[config.mk]
export PLATFORM = asap7
export DESIGN_NAME = bin2bcd_dabble
export DESIGN_NICKNAME = d
export VERILOG_FILES = /design/src/rtl/bin2bcd_dabble.sv
export SDC_FILE = /design/constraint.sdc
export NUM_CORES = 1
export LEC_CHECK = 0
export BUFFER_PORTS_ARGS = -buffer_cell BUFx2_ASAP7_75t_R
export CAP_MARGIN = 5
export CORE_UTILIZATION = 59
export CORNER = TC
export CTS_CLUSTER_DIAMETER = 8
export DETAILED_ROUTE_END_ITERATION = 8
export HOLD_SLACK_MARGIN = 6.0
export PLACE_DENSITY_LB_ADDON = 0.2
export SETUP_SLACK_MARGIN = 10.0
export SLEW_MARGIN = 25
export SYNTH_ARGS = -nofsm -noshare
export SYNTH_HDL_FRONTEND = slang
export SYNTH_SLANG_ARGS = --single-unit
[constraint.sdc]
# times in ps, capacitances in fF
create_clock -name clk -period 370 [get_ports clk]
set_clock_uncertainty 10 [all_clocks]
set_input_delay 0 -clock clk [delete_from_list [all_inputs] [get_ports clk]]
set_output_delay 0 -clock clk [all_outputs]
set_load 5 [all_outputs]
[src/rtl/bin2bcd_dabble.sv]
// Sequential binary-to-BCD converter (shift-and-add-3).
// One bit per clock, signed-magnitude input, sticky overflow flag.
module bin2bcd_dabble #(
  parameter int BIN_W  = 8,
  parameter int DIGITS = 3
) (
  input  logic                clk,
  input  logic                reset_n,
  input  logic                start,
  input  logic                signed_mode,
  input  logic [BIN_W-1:0]    bin,
  output logic                busy,
  output logic                done,
  output logic [4*DIGITS-1:0] bcd,
  output logic                neg,
  output logic                overflow
);

  localparam int SW = 4 * DIGITS;

  localparam logic [1:0] S_IDLE  = 2'd0;
  localparam logic [1:0] S_SHIFT = 2'd1;
  localparam logic [1:0] S_DONE  = 2'd2;

  localparam logic [5:0] LAST = 6'(BIN_W - 1);

  logic [1:0]       state;
  logic [BIN_W-1:0] mag;
  logic [BIN_W-1:0] mag_in;
  logic [SW-1:0]    scr;
  logic [SW-1:0]    adj;
  logic [5:0]       cnt;
  logic             ovf_acc;
  logic             neg_acc;
  logic             is_neg;

  assign is_neg = signed_mode & bin[BIN_W-1];
  assign mag_in = is_neg ? (~bin) + BIN_W'(1) : bin;

  // Add 3 to every scratch digit that will reach 10+ after the shift.
  always_comb begin
    adj = scr;
    for (int k = 0; k < DIGITS; k++) begin
      if (scr[4*k +: 4] >= 4'd5) begin
        adj[4*k +: 4] = scr[4*k +: 4] + 4'd3;
      end
    end
  end

  // Control FSM, shift datapath and registered result outputs.
  always_ff @(posedge clk or negedge reset_n) begin
    if (!reset_n) begin
      state    <= S_IDLE;
      mag      <= '0;
      scr      <= '0;
      cnt      <= '0;
      ovf_acc  <= 1'b0;
      neg_acc  <= 1'b0;
      busy     <= 1'b0;
      done     <= 1'b0;
      bcd      <= '0;
      neg      <= 1'b0;
      overflow <= 1'b0;
    end else begin
      done <= 1'b0;
      if (done) begin
        busy <= 1'b0;
      end
      case (state)
        S_IDLE: begin
          if (start && !busy) begin
            mag     <= mag_in;
            neg_acc <= is_neg;
            scr     <= '0;
            cnt     <= '0;
            ovf_acc <= 1'b0;
            busy    <= 1'b1;
            state   <= S_SHIFT;
          end
        end
        S_SHIFT: begin
          scr <= {adj[SW-2:0], mag[BIN_W-1]};
          mag <= {mag[BIN_W-2:0], 1'b0};
          if (adj[SW-1]) begin
            ovf_acc <= 1'b1;
          end
          cnt <= cnt + 6'd1;
          if (cnt == LAST) begin
            state <= S_DONE;
          end
        end
        S_DONE: begin
          bcd      <= scr;
          neg      <= neg_acc;
          overflow <= ovf_acc;
          done     <= 1'b1;
          state    <= S_IDLE;
        end
        default: state <= S_IDLE;
      endcase
    end
  end

endmodule

[asap7_excerpts/config.mk]
# Excerpt of asap7/config.mk
# The design's config.mk overrides what is set with ?=.
export DONT_USE_CELLS          = *x1p*_ASAP7* *xp*_ASAP7*
export DONT_USE_CELLS          += SDF* ICG*
export MIN_ROUTING_LAYER       ?= M2
export MIN_CLK_ROUTING_LAYER   ?= M4
export MAX_ROUTING_LAYER       ?= M7
[asap7_excerpts/tech.lef]
# Excerpt of asap7/lef/asap7_tech_1x_201209.lef
LAYER M2
  TYPE ROUTING ;
  DIRECTION HORIZONTAL ;
  WIDTH 0.018 ;
  PITCH 0.045 0.036 ;
END M2
LAYER M3
  TYPE ROUTING ;
  DIRECTION VERTICAL ;
  PITCH 0.036 ;
  WIDTH 0.018 ;
END M3
LAYER M4
  TYPE ROUTING ;
  DIRECTION HORIZONTAL ;
  PITCH 0.048 ;
  WIDTH 0.024 ;
END M4
LAYER M5
  TYPE ROUTING ;
  DIRECTION VERTICAL ;
  PITCH 0.048 ;
  WIDTH 0.024 ;
END M5
LAYER M6
  TYPE ROUTING ;
  DIRECTION HORIZONTAL ;
  PITCH 0.064 ;
  WIDTH 0.032 ;
END M6
LAYER M7
  TYPE ROUTING ;
  DIRECTION VERTICAL ;
  PITCH 0.064 ;
  WIDTH 0.032 ;
  TYPE ROUTING ;
  DIRECTION VERTICAL ;
END M7
# Excerpt of asap7/lef/asap7sc7p5t_28_R_1x_220121a.lef
SITE asap7sc7p5t
  CLASS CORE ;
  SIZE 0.054 BY 0.270 ;
END asap7sc7p5t
[asap7_excerpts/setRC.tcl]
# Excerpt of asap7/setRC.tcl
# Resistance in kohm and capacitance in fF, per um of wire. Final timing uses extracted values instead.
set_layer_rc -layer M2 -resistance 4.62311E-02 -capacitance 1.84542E-01
set_layer_rc -layer M3 -resistance 3.63251E-02 -capacitance 1.53955E-01
set_layer_rc -layer M4 -resistance 2.03083E-02 -capacitance 1.89434E-01
set_layer_rc -layer M5 -resistance 1.93005E-02 -capacitance 1.71593E-01
set_layer_rc -layer M6 -resistance 1.18619E-02 -capacitance 1.76146E-01
set_layer_rc -layer M7 -resistance 1.25311E-02 -capacitance 1.47030E-01
set_wire_rc -signal -resistance 3.23151E-02 -capacitance 1.73323E-01
set_wire_rc -clock -resistance 5.13971E-02 -capacitance 1.44549E-01
[asap7_excerpts/cells.lib]
/* Parts of the Liberty data used for synthesis and timing (excerpt, values as in the source).
   Cells: for some kinds of gate, the type with the most total area after synthesis of run 1. It
   also covers part of the worst setup path after layout of run 1. Delay tables are given for some
   arcs of that path, cut to the rows and columns near its slews and loads. Where several tables fit
   an arc's edges, the slowest sets its delay; tables that set no delay on this path are left out.
   All files have the units and conditions of the first. Other cells, attributes and tables are
   omitted. */
/* asap7/lib/NLDM/asap7sc7p5t_AO_RVT_TT_nldm_211120.lib.gz */
library (asap7sc7p5t_AO_RVT_TT_nldm_211120) {
  delay_model : table_lookup;
  capacitive_load_unit (1,ff);
  leakage_power_unit : "1pW";
  time_unit : "1ps";
  voltage_unit : "1V";
  input_threshold_pct_fall : 50;
  input_threshold_pct_rise : 50;
  nom_temperature : 25;
  nom_voltage : 0.7;
  output_threshold_pct_fall : 50;
  output_threshold_pct_rise : 50;
  slew_lower_threshold_pct_fall : 10;
  slew_lower_threshold_pct_rise : 10;
  slew_upper_threshold_pct_fall : 90;
  slew_upper_threshold_pct_rise : 90;
  operating_conditions (PVT_0P7V_25C) {
    process : 1;
    temperature : 25;
    voltage : 0.7;
  }
  lu_table_template (delay_template_7x7_x1) {
    variable_1 : input_net_transition;
    variable_2 : total_output_net_capacitance;
  }
  cell (AO21x1_ASAP7_75t_R) {
    area : 0.08748;
    leakage_power () {
      value : 121.333;
    }
    pin (Y) {
      direction : output;
      function : "(A1 * A2) + (B)";
    }
    pin (A1) {
      direction : input;
      capacitance : 0.556025;
      rise_capacitance : 0.556025;
      fall_capacitance : 0.547479;
    }
    pin (A2) {
      direction : input;
      capacitance : 0.57002;
      rise_capacitance : 0.57002;
      fall_capacitance : 0.56961;
    }
    pin (B) {
      direction : input;
      capacitance : 0.570737;
      rise_capacitance : 0.56451;
      fall_capacitance : 0.570737;
    }
  }
  cell (AOI211x1_ASAP7_75t_R) {
    area : 0.17496;
    pin (Y) {
      direction : output;
      function : "(!A1 * !B * !C) + (!A2 * !B * !C)";
      timing () {
        related_pin : "B";
        timing_sense : negative_unate;
        timing_type : combinational;
        when : "(!A1 * A2 * !C)";
        cell_fall (delay_template_7x7_x1) {
          index_1 ("40, 80");
          index_2 ("0.72, 1.44, 2.88");
          values ( \
            "17.505, 21.3009, 27.416", \
            "23.554, 28.6786, 37.16" \
          );
        }
      }
    }
    pin (A1) {
      direction : input;
      capacitance : 0.821352;
      rise_capacitance : 0.813361;
      fall_capacitance : 0.821352;
    }
    pin (A2) {
      direction : input;
      capacitance : 0.905058;
      rise_capacitance : 0.889274;
      fall_capacitance : 0.905058;
    }
    pin (B) {
      direction : input;
      capacitance : 0.880672;
      rise_capacitance : 0.866963;
      fall_capacitance : 0.880672;
    }
    pin (C) {
      direction : input;
      capacitance : 0.96419;
      rise_capacitance : 0.96419;
      fall_capacitance : 0.96351;
    }
  }
}
/* asap7/lib/NLDM/asap7sc7p5t_INVBUF_RVT_TT_nldm_220122.lib.gz */
library (asap7sc7p5t_INVBUF_RVT_TT_nldm_211120) {
  lu_table_template (delay_template_7x7_x1) {
    variable_1 : input_net_transition;
    variable_2 : total_output_net_capacitance;
  }
  cell (BUFx2_ASAP7_75t_R) {
    area : 0.0729;
    pin (Y) {
      direction : output;
      function : "A";
      timing () {
        related_pin : "A";
        timing_sense : positive_unate;
        timing_type : combinational;
        cell_rise (delay_template_7x7_x1) {
          index_1 ("20, 40, 80");
          index_2 ("1.44, 2.88");
          values ( \
            "22.2077, 25.515", \
            "27.6291, 31.04", \
            "34.9755, 38.488" \
          );
        }
      }
    }
    pin (A) {
      direction : input;
      capacitance : 0.534279;
      rise_capacitance : 0.534279;
      fall_capacitance : 0.53423;
    }
  }
  cell (INVx1_ASAP7_75t_R) {
    area : 0.04374;
    leakage_power () {
      value : 51.1588;
    }
    pin (Y) {
      direction : output;
      function : "!A";
      timing () {
        related_pin : "A";
        timing_sense : negative_unate;
        timing_type : combinational;
        cell_rise (delay_template_7x7_x1) {
          index_1 ("40, 80, 160");
          index_2 ("0.72, 1.44, 2.88");
          values ( \
            "15.6899, 20.6986, 28.2361", \
            "21.0838, 28.1233, 38.7407", \
            "28.5652, 38.3047, 53.061" \
          );
        }
      }
    }
    pin (A) {
      direction : input;
      capacitance : 0.619928;
      rise_capacitance : 0.619928;
      fall_capacitance : 0.619647;
    }
  }
}
/* asap7/lib/NLDM/asap7sc7p5t_OA_RVT_TT_nldm_211120.lib.gz */
library (asap7sc7p5t_OA_RVT_TT_nldm_211120) {
  lu_table_template (delay_template_7x7_x1) {
    variable_1 : input_net_transition;
    variable_2 : total_output_net_capacitance;
  }
  cell (OA21x2_ASAP7_75t_R) {
    area : 0.10206;
    leakage_power () {
      value : 177.822;
    }
    pin (Y) {
      direction : output;
      function : "(A1 * B) + (A2 * B)";
    }
    pin (A1) {
      direction : input;
      capacitance : 0.554684;
      rise_capacitance : 0.547145;
      fall_capacitance : 0.554684;
    }
    pin (A2) {
      direction : input;
      capacitance : 0.584891;
      rise_capacitance : 0.583924;
      fall_capacitance : 0.584891;
    }
    pin (B) {
      direction : input;
      capacitance : 0.572654;
      rise_capacitance : 0.572654;
      fall_capacitance : 0.565111;
    }
  }
  cell (OAI21x1_ASAP7_75t_R) {
    area : 0.11664;
    pin (Y) {
      direction : output;
      function : "(!A1 * !A2) + (!B)";
      timing () {
        related_pin : "B";
        timing_sense : negative_unate;
        timing_type : combinational;
        when : "(!A1 * A2)";
        cell_rise (delay_template_7x7_x1) {
          index_1 ("5, 10");
          index_2 ("0.72, 1.44");
          values ( \
            "5.88369, 7.38164", \
            "7.60253, 9.22537" \
          );
        }
      }
    }
    pin (A1) {
      direction : input;
      capacitance : 1.1124;
      rise_capacitance : 1.1124;
      fall_capacitance : 1.09705;
    }
    pin (A2) {
      direction : input;
      capacitance : 0.952497;
      rise_capacitance : 0.952497;
      fall_capacitance : 0.952422;
    }
    pin (B) {
      direction : input;
      capacitance : 1.25069;
      rise_capacitance : 1.24855;
      fall_capacitance : 1.25069;
    }
  }
}
/* asap7/lib/NLDM/asap7sc7p5t_SEQ_RVT_TT_nldm_220123.lib */
library (asap7sc7p5t_SEQ_RVT_TT_nldm_220123) {
  lu_table_template (delay_template_7x7) {
    variable_1 : input_net_transition;
    variable_2 : total_output_net_capacitance;
  }
  cell (DFFASRHQNx1_ASAP7_75t_R) {
    area : 0.37908;
    leakage_power () {
      value : 288.555;
    }
    pin (QN) {
      direction : output;
      function : "IQN";
      timing () {
        related_pin : "CLK";
        timing_sense : non_unate;
        timing_type : rising_edge;
        cell_fall (delay_template_7x7) {
          index_1 ("20, 40, 80, 160");
          index_2 ("2.88, 5.76, 11.52, 23.04");
          values ( \
            "72.3062, 85.7377, 107.359, 146.133", \
            "77.9739, 91.4094, 113.046, 151.79", \
            "86.1947, 99.6339, 121.274, 160.028", \
            "97.4044, 110.844, 132.466, 171.227" \
          );
        }
      }
    }
    pin (CLK) {
      direction : input;
      capacitance : 0.462899;
      rise_capacitance : 0.462899;
      fall_capacitance : 0.461096;
    }
    pin (D) {
      direction : input;
      capacitance : 0.561679;
      rise_capacitance : 0.561679;
      fall_capacitance : 0.558755;
    }
    pin (RESETN) {
      direction : input;
      capacitance : 0.73979;
      rise_capacitance : 0.73979;
      fall_capacitance : 0.737324;
    }
    pin (SETN) {
      direction : input;
      capacitance : 1.07945;
      rise_capacitance : 1.07724;
      fall_capacitance : 1.07945;
    }
    ff (IQN,IQNN) {
      clear : "!SETN";
      clocked_on : "CLK";
      next_state : "!D";
      preset : "!RESETN";
    }
  }
}
/* asap7/lib/NLDM/asap7sc7p5t_SIMPLE_RVT_TT_nldm_211120.lib.gz */
library (asap7sc7p5t_SIMPLE_RVT_TT_nldm_211120) {
  lu_table_template (delay_template_7x7_x1) {
    variable_1 : input_net_transition;
    variable_2 : total_output_net_capacitance;
  }
  cell (OR4x1_ASAP7_75t_R) {
    area : 0.10206;
    pin (Y) {
      direction : output;
      function : "(A) + (B) + (C) + (D)";
      timing () {
        related_pin : "C";
        timing_sense : positive_unate;
        timing_type : combinational;
        cell_fall (delay_template_7x7_x1) {
          index_1 ("5, 10");
          index_2 ("0.72, 1.44");
          values ( \
            "35.9731, 40.037", \
            "37.0221, 41.0928" \
          );
        }
      }
    }
    pin (A) {
      direction : input;
      capacitance : 0.596175;
      rise_capacitance : 0.596175;
      fall_capacitance : 0.592498;
    }
    pin (B) {
      direction : input;
      capacitance : 0.551855;
      rise_capacitance : 0.541074;
      fall_capacitance : 0.551855;
    }
    pin (C) {
      direction : input;
      capacitance : 0.547777;
      rise_capacitance : 0.537029;
      fall_capacitance : 0.547777;
    }
    pin (D) {
      direction : input;
      capacitance : 0.567232;
      rise_capacitance : 0.554792;
      fall_capacitance : 0.567232;
    }
  }
}
After elaboration in Yosys (flattened, before gate mapping):

Index checks and enable logic that the tools add are counted.

* bits in registers: 46
* latch bits: 0
* memory bits (writable): 0
* bits in read-only memories: 0
* input port bits: 12
* output and inout port bits: 16
* logic and storage cells: 55
* memories kept: 0

* add/sub/neg operators: 5
* multipliers: 0
* divide/modulo/power cells: 0
* magnitude comparators: 3
* equal/unequal tests: 6
* shift-type cells: 0
* multiplexer cells: 20
* bitwise logic cells: 2
* reduce and logical (&&, ||, !) cells: 8

Operators by type and width (number)
* $pmux 12 s2: 1
* $mux 8: 2
* $pmux 8 s2: 1
* $add 4x2->4 const B: 3
* $ge 4x3->1 const B: 3
* $mux 12: 1
* $mux 4: 3
* $pmux 6 s2: 1
* $add 8x1->8 const B: 1
* $not 8->8: 1
* $add 6x1->6 const B: 1
* $eq 6x3->1 const B: 1
* $mux 1: 6
* $mux 6: 1
* $ne 2x2->1 const B: 3
* $reduce_and 2->1: 3
* $mux 2: 2
* $pmux 2 s2: 1
* $reduce_and 3->1: 1
* $eq 2x1->1 const B: 1
* $eq 2x2->1 const B: 1
* $logic_not 2->1: 1
* $pmux 1 s2: 1
* $reduce_bool 2->1: 1
* other kinds (3): 3

Depth between registers and ports, before layout:

Gate-level depths: netlist of run 1.

* depth in word-level cells: 5
* depth in mapped cells: 6
* gate-level depth less buffers: 4

Worst setup path before layout of run 1:

Ideal clock, no wire load.

* path kind: reg-to-reg
* start: reg cnt[0]
* end: reg cnt[5]
* setup time: 8.6 ps
* arrival time: 212.1 ps
* data required time: 351.4 ps
* path slack: 139.3 ps
* stages on the path, launching flop included: 5
* buffers on the path: 0
* period minus slack after synthesis: 230.7 ps
* path through: DFFASRHQNx1 OR3x1 OR5x1 AND3x1 AO21x1

* longest elaborated chain between the ends: 2

RTL lines
* from (decl): RTL line 32 `logic [5:0] cnt;`
* from (signal assigned): RTL line 87 `cnt <= cnt + 6'd1;`
* $add 6x1->6: RTL line 87
* $pmux 6 s2: RTL line 69 `case (state)`

Every way passes these cells.
A chain may end at the register's enable or synchronous reset.

Worst setup path in the final report of run 1:

* start: reg state[0]
* end: reg mag[4]

* longest elaborated chain between the ends: 3
* elaborated cells between the ends (all ways): 6
* classes of those cells: 2 x eq/ne; 1 x mux; 3 x reduce/logical

RTL lines
* from (decl): RTL line 27 `logic [1:0] state;`
* from (signal assigned): RTL line 53 `state <= S_IDLE;`
* from (signal assigned): RTL line 78 `state <= S_SHIFT;`
* from (signal assigned): RTL line 89 `state <= S_DONE;`
* $eq 2x1->1 or $logic_not 2->1 (tied branches): RTL line 69
* $reduce_bool 2->1 (no source line) or $ne 2x2->1 (tied branches)
* $reduce_and 2->1 (no source line)
* to (signal assigned): RTL line 72 `mag <= mag_in;`
* to (signal assigned): RTL line 83 `mag <= {mag[BIN_W-2:0], 1'b0};`
* to (decl): RTL line 28 `logic [BIN_W-1:0] mag;`

Parallel ways exist; a longest one is shown, timed or not.

Use of the excerpt's cells after synthesis of run 1:

Instances and area
* DFFASRHQNx1: number 46, area of all instances 17.438 µm²
* OA21x2: number 20, area of all instances 2.041 µm²
* AO21x1: number 22, area of all instances 1.925 µm²
* INVx1: number 39, area of all instances 1.706 µm²
* BUFx2: number 12, area of all instances 0.875 µm²
* OAI21x1: number 7, area of all instances 0.816 µm²
* OR4x1: number 3, area of all instances 0.306 µm²
* AOI211x1: number 1, area of all instances 0.175 µm²
* other types (23): number 93, area of all instances 10.002 µm²
* all cells: number 243, area of all instances 35.284 µm²

Worst setup path after layout of run 1, arc by arc:

With extracted wires. A load is pins plus wire; the timer also models wire resistance, so a delay can differ from the table's value at that load.

* path kind: reg-to-reg
* launch clock arrival: 55.2 ps

Arcs
* DFFASRHQNx1: pins CLK->QN, edges rise->fall, input wire delay 0.0 ps, input transition 41.4 ps, load 6.96 fF, arc delay 95.9 ps, arrival at the output 151.1 ps
* INVx1: pins A->Y, edges fall->rise, input wire delay 0.3 ps, input transition 66.3 ps, load 1.30 fF, arc delay 24.3 ps, arrival at the output 175.7 ps
* BUFx3: pins A->Y, edges rise->rise, input wire delay 0.1 ps, input transition 27.8 ps, load 15.79 fF, arc delay 41.8 ps, arrival at the output 217.6 ps
* AOI211x1: pins B->Y, edges rise->fall, input wire delay 0.9 ps, input transition 53.0 ps, load 0.65 fF, arc delay 19.0 ps, arrival at the output 237.6 ps
* BUFx2: pins A->Y, edges fall->fall, input wire delay 0.1 ps, input transition 23.8 ps, load 0.96 fF, arc delay 24.0 ps, arrival at the output 261.6 ps
* OR4x1: pins C->Y, edges fall->fall, input wire delay 0.1 ps, input transition 8.3 ps, load 0.87 fF, arc delay 37.5 ps, arrival at the output 299.2 ps
* BUFx2: pins A->Y, edges fall->fall, input wire delay 0.1 ps, input transition 15.3 ps, load 1.45 fF, arc delay 22.0 ps, arrival at the output 321.3 ps
* OAI21x1: pins B->Y, edges fall->rise, input wire delay 0.2 ps, input transition 9.8 ps, load 0.78 fF, arc delay 7.6 ps, arrival at the output 329.2 ps
* BUFx2: pins A->Y, edges rise->rise, input wire delay 0.1 ps, input transition 24.9 ps, load 0.66 fF, arc delay 21.7 ps, arrival at the output 351.0 ps

* arrival time: 351.0 ps
* data required time: 399.3 ps
* path slack: 48.3 ps

==> impl_metrics.ini, run 1 <==
[status]
status = finished clean

[pwr]
p_sw_share_pct = 41.06
pwr-share-clk_pct = 10.7
seq_power_share_pct = 39.2
power.density_mw_per_mm2 = 17770
design_power_total_uw = 769.2
internal-power_uw = 453.3
switchingPower_uw = 315.9
peakVddDrop_mv = 4.437
leakage_uw = 0.02804
combPwrFrac_pct = 50.0

[worst_setup_path]
cp_max_fo = 19
crit_arrival_ps = 351
cp_slowest_stage_delay_ps = 96
cpMostUsedCell = BUFx2
cp_slowest_cell = DFFASRHQNx1
required_ps = 399
crit_path_start_kind = flop
worstSetupEndpointType = flop
critical_path_class = flop to flop
rr_worst_depth = 8
crit_chain = INVx1, BUFx3, AOI211x1, BUFx2, OR4x1, BUFx2, OAI21x1, BUFx2

[sta]
slew_violations = 0
finalCritPeriodShare_pct = 86.95
setup_violations = 0
hold_viol = 0
tns_ps = 0
rsz0062_at_grt = false
slew_headroom_pct = 37.22
min_period_ps = 321.7
max_freq_mhz = 3108
setup_ws_ps = 48.28
worst_pin_slew_ps = 200.9

[logic_synthesis]
synth_area_leader_cell = DFFASRHQNx1
synth.area.top_cells = DFFASRHQNx1 (49%), OA21x2 (5.8%), AO21x1 (5.5%)
synth_area_um2 = 35.28
ys_ff_latch = 46
yosysTopAreaCellShare_pct = 49.42
synth.distinct_cells = 31
ys_warn_count = 1
seq_area_frac_synth_pct = 49.42
yosysMostFrequentCell = DFFASRHQNx1
synth_common_cells = DFFASRHQNx1 (46), INVx1 (39), AO21x1 (22)
async_reset_ff_share_pct = 100.0
synthCells = 243
synth_ff_type = DFFASRHQNx1
syn_avg_cell_area_um2 = 0.1452

[detailed_routing]
vias_per_cell = 6.512
m4_length_um = 70
wl_per_cell_um = 1.604
wl_m2_um = 229
via_count = 2618
finalWirelength_um = 645
ant_nets = 0
wl_m3_um = 333
drcViolationCount = 0
drt-initial-drc-count = 49
first_pass_iters = 4

[cts]
cts_tree = done
clock_sinks = 46
postCtsHoldBufs = 35
cts.reportedPaths.clkPinSlew_ps = 41
cts-resized-gates = 0
htreeDepth = 2
cts_buffers = 5
ctsLongestPathBuffers = 2
post-cts-setup-buffers = 0
clockRootBuffer = BUFx2
clk-insertion-delay-late_ps = 55

[floorplanning]
dieArea_um2 = 94.73
initial_utilization_pct = 60.87
rows = 28
fp.dieH_um = 9.733
core_um2 = 57.97
io_pins = 28
die_x_um = 9.733

[layout]
design_area_um2 = 43.29
multi_input_area_um2 = 14.99
final_nets = 357
drive_above_1_share_pct = 33.24
antenna-diode-count = 0
areaGrowthSynthToFinish_pct = 22.68
fillerInstances = 297
fin_util_pct = 74.67
register_area_um2 = 17.44

[hold_path]
hold_depth = 5
hp-class = input pin to flop

[grt]
grt_usage_pct = 8.422
overflow = 0
grt_pass1_vias = 2386
grt_max_degree = 47
grt_pass1_wl_um = 1053

[placement]
gp_congestion = 0.5377
place_ws_ps = 104.7
place_area_um2 = 39.92
hpwl_um = 423.5
port_buffers = 27

[flow_run]
maxCapViolCount = 0
==> registers in the layout (all words and copies together) (netlist names) <==
| signal | flops |
|---|---|
| bcd | 12 |
| scr | 12 |
| mag | 8 |
| cnt | 6 |
| state | 2 |
| busy | 1 |
| done | 1 |
| neg | 1 |
| neg_acc | 1 |
| overflow | 1 |
| ovf_acc | 1 |
==> per-layer routing <==
| layer | global-route usage (%) | up-vias | part of all wire (%) |
|---|---|---|---|
| M5 | 2.067 | 0 | 1.7 |
| M2 | 18.56 | 1430 | 36 |
| M7 | 0 | - | 0 |
| M6 | 0 | 0 | 0 |
| M3 | 17.80 | 186 | 52 |
| M4 | 2.446 | 17 | 11 |
| M1 | - | 985 | - |
==> cell families after synthesis <==
kind of cell / Yosys count / synth area share [%]
AOI/OAI and AO/OA: 74 / 23.02
xor gates and xnor gates: 8 / 3.636
buffers and inverters: 53 / 7.975
DFF: 46 / 49.42
other: 1 / 0.1240
and+or+nand+nor: 61 / 15.83
==> final timing paths <==
kind	from	slack, ps	endpoint
worst max-delay path	state[0]$_DFFE_PN0P_	48	mag[4]$_DFFE_PN0P_
worst min-delay path	start	9	scr[4]$_DFFE_PN0P_
worst max register to register	state[0]$_DFFE_PN0P_	48	mag[4]$_DFFE_PN0P_
worst min register to register	ovf_acc$_DFFE_PN0P_	46	ovf_acc$_DFFE_PN0P_
max in group asynchronous	reset_n	292	mag[5]$_DFFE_PN0P_
min in group asynchronous	reset_n	13	cnt[5]$_DFFE_PN0P_
==> power groups by stage <==
stage	combinational, uW	clock [uW]	sequential (uW)
detailed placement	363	0	306
finish	385	82.6	302
global placement	358	0	305
global route	401	86.5	307
floorplan	341	0	279
CTS	382	82.7	301
==> placed cells by master (no fill, tap or decap), drive strengths merged, types with 7 or more instances in the layout <==
cell type	count
BUF	72
DFFASRHQN	46
TIEHI	46
INV	39
AO21	22
OA21	20
NAND2	17
OR3	12
AND3	10
OAI21	7
==> cell type report <==
| cell class | count | area share (%) |
|---|---|---|
| Tap cell | 56 | 3.772 |
| Multi-Input combinational cell | 143 | 34.62 |
| Inverter | 39 | 3.941 |
| Sequential cell | 46 | 40.28 |
| Clock buffer | 8 | 1.886 |
| Timing Repair Buffer | 64 | 10.85 |
| Tie cell | 46 | 4.648 |
==> per-stage QoR <==
step,cells,hold slack [ps]
4_1_cts,402,6.431
2_1_floorplan,288,-31.16
3_3_place_gp,359,23.34
3_5_place_dp,359,24.14
6_report,402,9.176
5_1_grt,402,7.345
==> worst max-delay path, delay by kind of cell (launching register included) <==
| kind | cells | cell delay, ps |
|---|---|---|
| compound gates | 2 | 27 |
| flops | 1 | 96 |
| buf+inv | 5 | 134 |
| simple gates | 1 | 37 |
(Power assumes the default switching activity.)
==> run 2: changes to the inputs <==
ABC_AREA = 1   (was default)
==> run 2 against run 1 <==
Power is 2.5% lower; critical endpoint is now mag[7]$_DFFE_PN0P_; cell area rose by 1.9%; largest cell class unchanged; combinational power rose by 3%; via count is 4.8% lower; critical path type unchanged; wire length is 9.6% lower; global-route usage decreased by 0.47 points; hold slack improved by 1.3 ps; count of clock-buffer cells in the layout stayed put; first-iteration DRC count increased by 43%; non-clock buffer count up 4.
==> impl_metrics.ini, run 2 <==
[status]
status = finished clean

[placement]
gp_congestion = 0.5306
port_buffers = 27
placed_cells = 378
hpwl_um = 405.6

[flow_run]
maxCapViolCount = 0

[grt]
overflow = 0
grt_pass1_vias = 2370
grt_pass1_wl_um = 1018
grt_usage_pct = 7.949
grt_max_degree = 47

[cts]
cts_tree = done
cts-resized-gates = 0
cts_buffers = 5
clk-insertion-delay-late_ps = 55
htreeDepth = 2
clock_sinks = 46
ctsLongestPathBuffers = 2
cts.reportedPaths.clkPinSlew_ps = 41
clockRootBuffer = BUFx2

[logic_synthesis]
yosysTopAreaCellShare_pct = 48.64
ys_ff_latch = 46
synth.area.top_cells = DFFASRHQNx1 (49%), NOR2x1 (7.1%), AO21x1 (6.8%)
synth_common_cells = INVx1 (50), DFFASRHQNx1 (46), NOR2x1 (29)
ys_warn_count = 1
syn_avg_cell_area_um2 = 0.1400
synth_ff_type = DFFASRHQNx1
seq_area_frac_synth_pct = 48.64
synth.distinct_cells = 27
synth_area_leader_cell = DFFASRHQNx1
synthCells = 256
async_reset_ff_share_pct = 100.0
yosysMostFrequentCell = INVx1
synth_area_um2 = 35.85

[pwr]
leakage_uw = 0.02848
power.density_mw_per_mm2 = 17000
peakVddDrop_mv = 3.791

[detailed_routing]
wl_per_cell_um = 1.375
first_pass_iters = 4
vias_per_cell = 5.880
finalWirelength_um = 583
ant_nets = 0
m4_length_um = 60
drt-initial-drc-count = 70
drcViolationCount = 0
wl_m2_um = 197
wl_m3_um = 313
via_count = 2493

[floorplanning]
core_um2 = 58.38
dieArea_um2 = 95.94
fp.dieH_um = 9.795
initial_utilization_pct = 61.41
die_x_um = 9.795
io_pins = 28
rows = 28

[sta]
holdWs_ps = 10.48
hold_viol = 0
rsz0062_at_grt = false
slew_violations = 0
worst_pin_slew_ps = 206.0
min_period_ps = 317.6
tns_ps = 0
max_freq_mhz = 3149
setup_violations = 0
finalCritPeriodShare_pct = 85.83
slew_headroom_pct = 35.62

[layout]
layout_common_cells = BUFx2 (71), INVx1 (50), DFFASRHQNx1 (46), TIEHIx1 (46), NOR2x1 (29)
final_common_cell = BUFx2
top_regs = bcd (12), scr (12), mag (8)
drive_above_1_share_pct = 28.80
areaGrowthSynthToFinish_pct = 22.98
antenna-diode-count = 0
final_nets = 379
finalNonFillerCells = 424

[worst_setup_path]
worstSetupEndpointType = flop
required_ps = 400
cp_max_fo = 12
critical_path_class = flop to flop
crit_path_start_kind = flop
cp_slowest_cell = DFFASRHQNx1
cp_slowest_stage_delay_ps = 84
crit_chain = INVx2, NOR2x1, INVx2, AND2x2, OAI21x1, BUFx2, AOI22x1, BUFx2
crit_arrival_ps = 347

[hold_path]
hp-class = input pin to async pin
==> run 2: changes by cell type after synthesis, moves of 6 or more <==
cell     previous run  this run
AND3x1             10         2
OAI21x1             7        15
INVx1              39        50
BUFx2              12         1
OR3x1              12         4
AO21x1             22        28
NOR2x1              4        29
OA21x2             20         8
XNOR2x2             6         0
==> run 2: final timing paths <==
path / endpoint / start / cells past startpoint / slack [ps]
hold / removal: neg_acc$_DFFE_PN0P_ / reset_n / 4 / 10
hold reg to reg: cnt[5]$_DFFE_PN0P_ / cnt[5]$_DFFE_PN0P_ / 1 / 45
max in group asynchronous: scr[5]$_DFFE_PN0P_ / reset_n / 4 / 292
setup / recovery: mag[7]$_DFFE_PN0P_ / state[1]$_DFFE_PN0P_ / 8 / 52
setup reg to reg: mag[7]$_DFFE_PN0P_ / state[1]$_DFFE_PN0P_ / 8 / 52
min in group clk: mag[7]$_DFFE_PN0P_ / bin[7] / 7 / 17
==> run 2: cells by family (layout without fill, tap and decap cells) <==
kind of cell	Yosys count	in the layout	share of synthesized area, %
flops	46	46	48.64
buf+inv	63	130	10.09
xor+xnor	6	6	2.684
compound gates	75	75	22.45
simple gates	65	65	16.02
other cells	1	46	0.1220
==> run 2: area by class of cell <==
cell class                 instances  area, um2
clock buffer                       8     0.8165
tie                               46      2.012
timing repair buffer              68      5.001
multi-input combinational        146      14.76
tap                               56      1.633
sequential                        46      17.44
fill                             290      14.29
inverter                          54      2.435
==> run 2: timing repair <==
action | 4_1_cts | 5_1_grt
endpoints found under the setup margin | 0 | 0
hold endpoints to repair | 57 | 0
hold buffers | 38 | 0
setup buffers | 0 | 0
==> run 2: metal layers <==
metal,global-route usage [%],part of all wire (%),up-vias
M7,0,0,-
M6,0,0,0
M5,1.310,1.9,0
M4,2.639,10,16
M3,17.71,54,139
M2,16.78,34,1343
M1,-,-,995
==> run 2: per-stage QoR <==
step	utilization, %	power, uW	instance area, um2	worst slack (ps)
3_5_place_dp	69.38	651.7	40.50	88.93
5_1_grt	75.52	777.9	44.09	41.72
3_3_place_gp	69.38	645.3	40.50	95.88
4_1_cts	75.52	749.7	44.09	52.58
2_1_floorplan	-	612.4	37.82	149.4
6_report	75.52	749.7	44.09	52.43
==> run 2: report_power, final <==
group / internal (uW) / leakage (uW) / total (uW) / switching (uW)
registers: 221 / 0.00737 / 272 / 51.6
clock network: 36.8 / 0.000955 / 82.5 / 45.7
logic: 178 / 0.0201 / 395 / 217
total: 435 / 0.0285 / 750 / 314
==> run 2: worst max-delay path: cells and delay by family (launching register included) <==
family / cells / cell delay (ps)
compound gates: 2 / 23
buf+inv: 4 / 110
flops: 1 / 84
simple gates: 2 / 73
==> run 3: changes to the inputs <==
--- a/config.mk
+++ b/config.mk
@@ -10,2 +10,3 @@
 export CAP_MARGIN = 5
+export CORE_MARGIN = 1
 export CORE_UTILIZATION = 59
==> constraint.sdc (replaced) <==
# times in ps, capacitances in fF
create_clock -name clk -period 370 [get_ports clk]
set_clock_uncertainty 10 [all_clocks]
set_input_delay 74 -clock clk [delete_from_list [all_inputs] [get_ports clk]]
set_output_delay 74 -clock clk [all_outputs]
set_load 5 [all_outputs]
==> run 3 against run 2 <==
Setup slack gained 57 ps; cell area shrank 6.3%; combinational power shrank 5.3%; critical path type is now flop to output port.
==> impl_metrics.ini, run 3 (synthesized netlist as in run 2, its figures left out) <==
[worst_setup_path]
critical_path_buf_inv_count = 2
cp_max_fo = 3
crit_path_start_kind = flop
rr_worst_depth = 6
cp_slowest_stage_delay_ps = 75
critical_path_class = flop to output port
crit_arrival_ps = 177
cp.depth = 2
worstSetupEndpointType = output port
crit_chain = INVx1, BUFx2
r2r_slack_ps = 120
r2r-end = cnt[5]$_DFFE_PN0P_
cp_slowest_cell = DFFASRHQNx1
rr_startpoint = state[1]$_DFFE_PN0P_
crit_family = flip-flops
required_ps = 286

[sta]
min_period_ps = 260.8
slew_violations = 0
worst_pin_slew_ps = 204.6
rsz0062_at_grt = false
setup_ws_ps = 109.2
holdWs_ps = 25.81
setup_violations = 0
tns_ps = 0
finalCritPeriodShare_pct = 70.48
hold_viol = 0
slew_headroom_pct = 36.06
max_freq_mhz = 3835

[floorplanning]
io_pins = 28
die_x_um = 9.795
fp.dieH_um = 9.795
core_um2 = 58.38
initial_utilization_pct = 61.41
dieArea_um2 = 95.94
rows = 28

[detailed_routing]
finalWirelength_um = 551
drt-initial-drc-count = 99
drcViolationCount = 0
via_count = 2296
ant_nets = 0
m4_length_um = 50
first_pass_iters = 2
wl_m2_um = 200
vias_per_cell = 5.948
wl_per_cell_um = 1.427
wl_m3_um = 290

[grt]
overflow = 0
grt_pass1_vias = 2192
grt_usage_pct = 7.545
grt_max_degree = 47
grt_pass1_wl_um = 965

[flow_run]
maxCapViolCount = 0

[cts]
clockRootBuffer = BUFx2
cts.reportedPaths.clkPinSlew_ps = 40
ctsLongestPathBuffers = 2
htreeDepth = 2
clk-insertion-delay-late_ps = 55
cts_buffers = 5
cts_tree = done
cts-resized-gates = 0
clock_sinks = 46
post-cts-setup-buffers = 0
postCtsHoldBufs = 0

[placement]
gp_congestion = 0.5092
place_ws_ps = 114.3
port_buffers = 27
hpwl_um = 403.9

[hold_path]
min_to = mag[0]$_DFFE_PN0P_
hp-class = input pin to flop
worstHoldStart = bin[0]
hold_depth = 2

[layout]
top_regs = bcd (12), scr (12), mag (8)
drive_above_1_share_pct = 20.61
final_common_cell = INVx1
layout_common_cells = INVx1 (50), DFFASRHQNx1 (46), TIEHIx1 (46)
areaGrowthSynthToFinish_pct = 15.25
antenna-diode-count = 0
final_nets = 341

[pwr]
leakage_uw = 0.02558
peakVddDrop_mv = 3.428
power.density_mw_per_mm2 = 17620

[status]
status = finished clean
## run 3: cell types whose count changed in the layout (fill, tap and decap cells not counted)
cell,delta
BUFx2,-38
## run 3: routing by layer
layer,part of all wire [%],track usage (%),vias up
M1,-,-,919
M2,36,16.88,1247
M3,53,15.87,115
M4,9.1,2.178,15
M5,2.0,1.790,0
M6,0,0,0
M7,0,0,-
## run 3: power breakdown
part | leakage [uW] | internal (uW) | switching [uW]
clock | 0.000955 | 36.8 | 44.8
combinational | 0.0173 | 162 | 211
sequential | 0.00737 | 221 | 51.8
## run 3: worst max-delay path by stage
stage / startpoint / to / slack [ps]
2_1_floorplan: state[1]$_DFFE_PN0P_ / cnt[5]$_DFFE_PN0P_ / 149
3_3_place_gp: start / mag[1]$_DFFE_PN0P_ / 117
3_5_place_dp: start / mag[1]$_DFFE_PN0P_ / 114
4_1_cts: busy$_DFF_PN0_ / busy / 106
5_1_grt: busy$_DFF_PN0_ / busy / 100
6_report: busy$_DFF_PN0_ / busy / 109
## run 3: per-stage QoR
stage	instances	total power [uW]	util, %	area [um2]
2_1_floorplan	301	612.4	-	37.82
3_3_place_gp	378	646.4	69.38	40.50
3_5_place_dp	378	652.6	69.38	40.50
4_1_cts	386	730.8	70.78	41.32
5_1_grt	386	757.2	70.78	41.32
6_report	386	728.0	70.78	41.32
## run 3: final cells by class
type | instances | area (um2)
Multi-Input combinational cell | 146 | 14.76
Tie cell | 46 | 2.012
Sequential cell | 46 | 17.44
Timing Repair Buffer | 30 | 2.231
Tap cell | 56 | 1.633
Fill cell | 342 | 17.06
Inverter | 54 | 2.435
Clock buffer | 8 | 0.8165
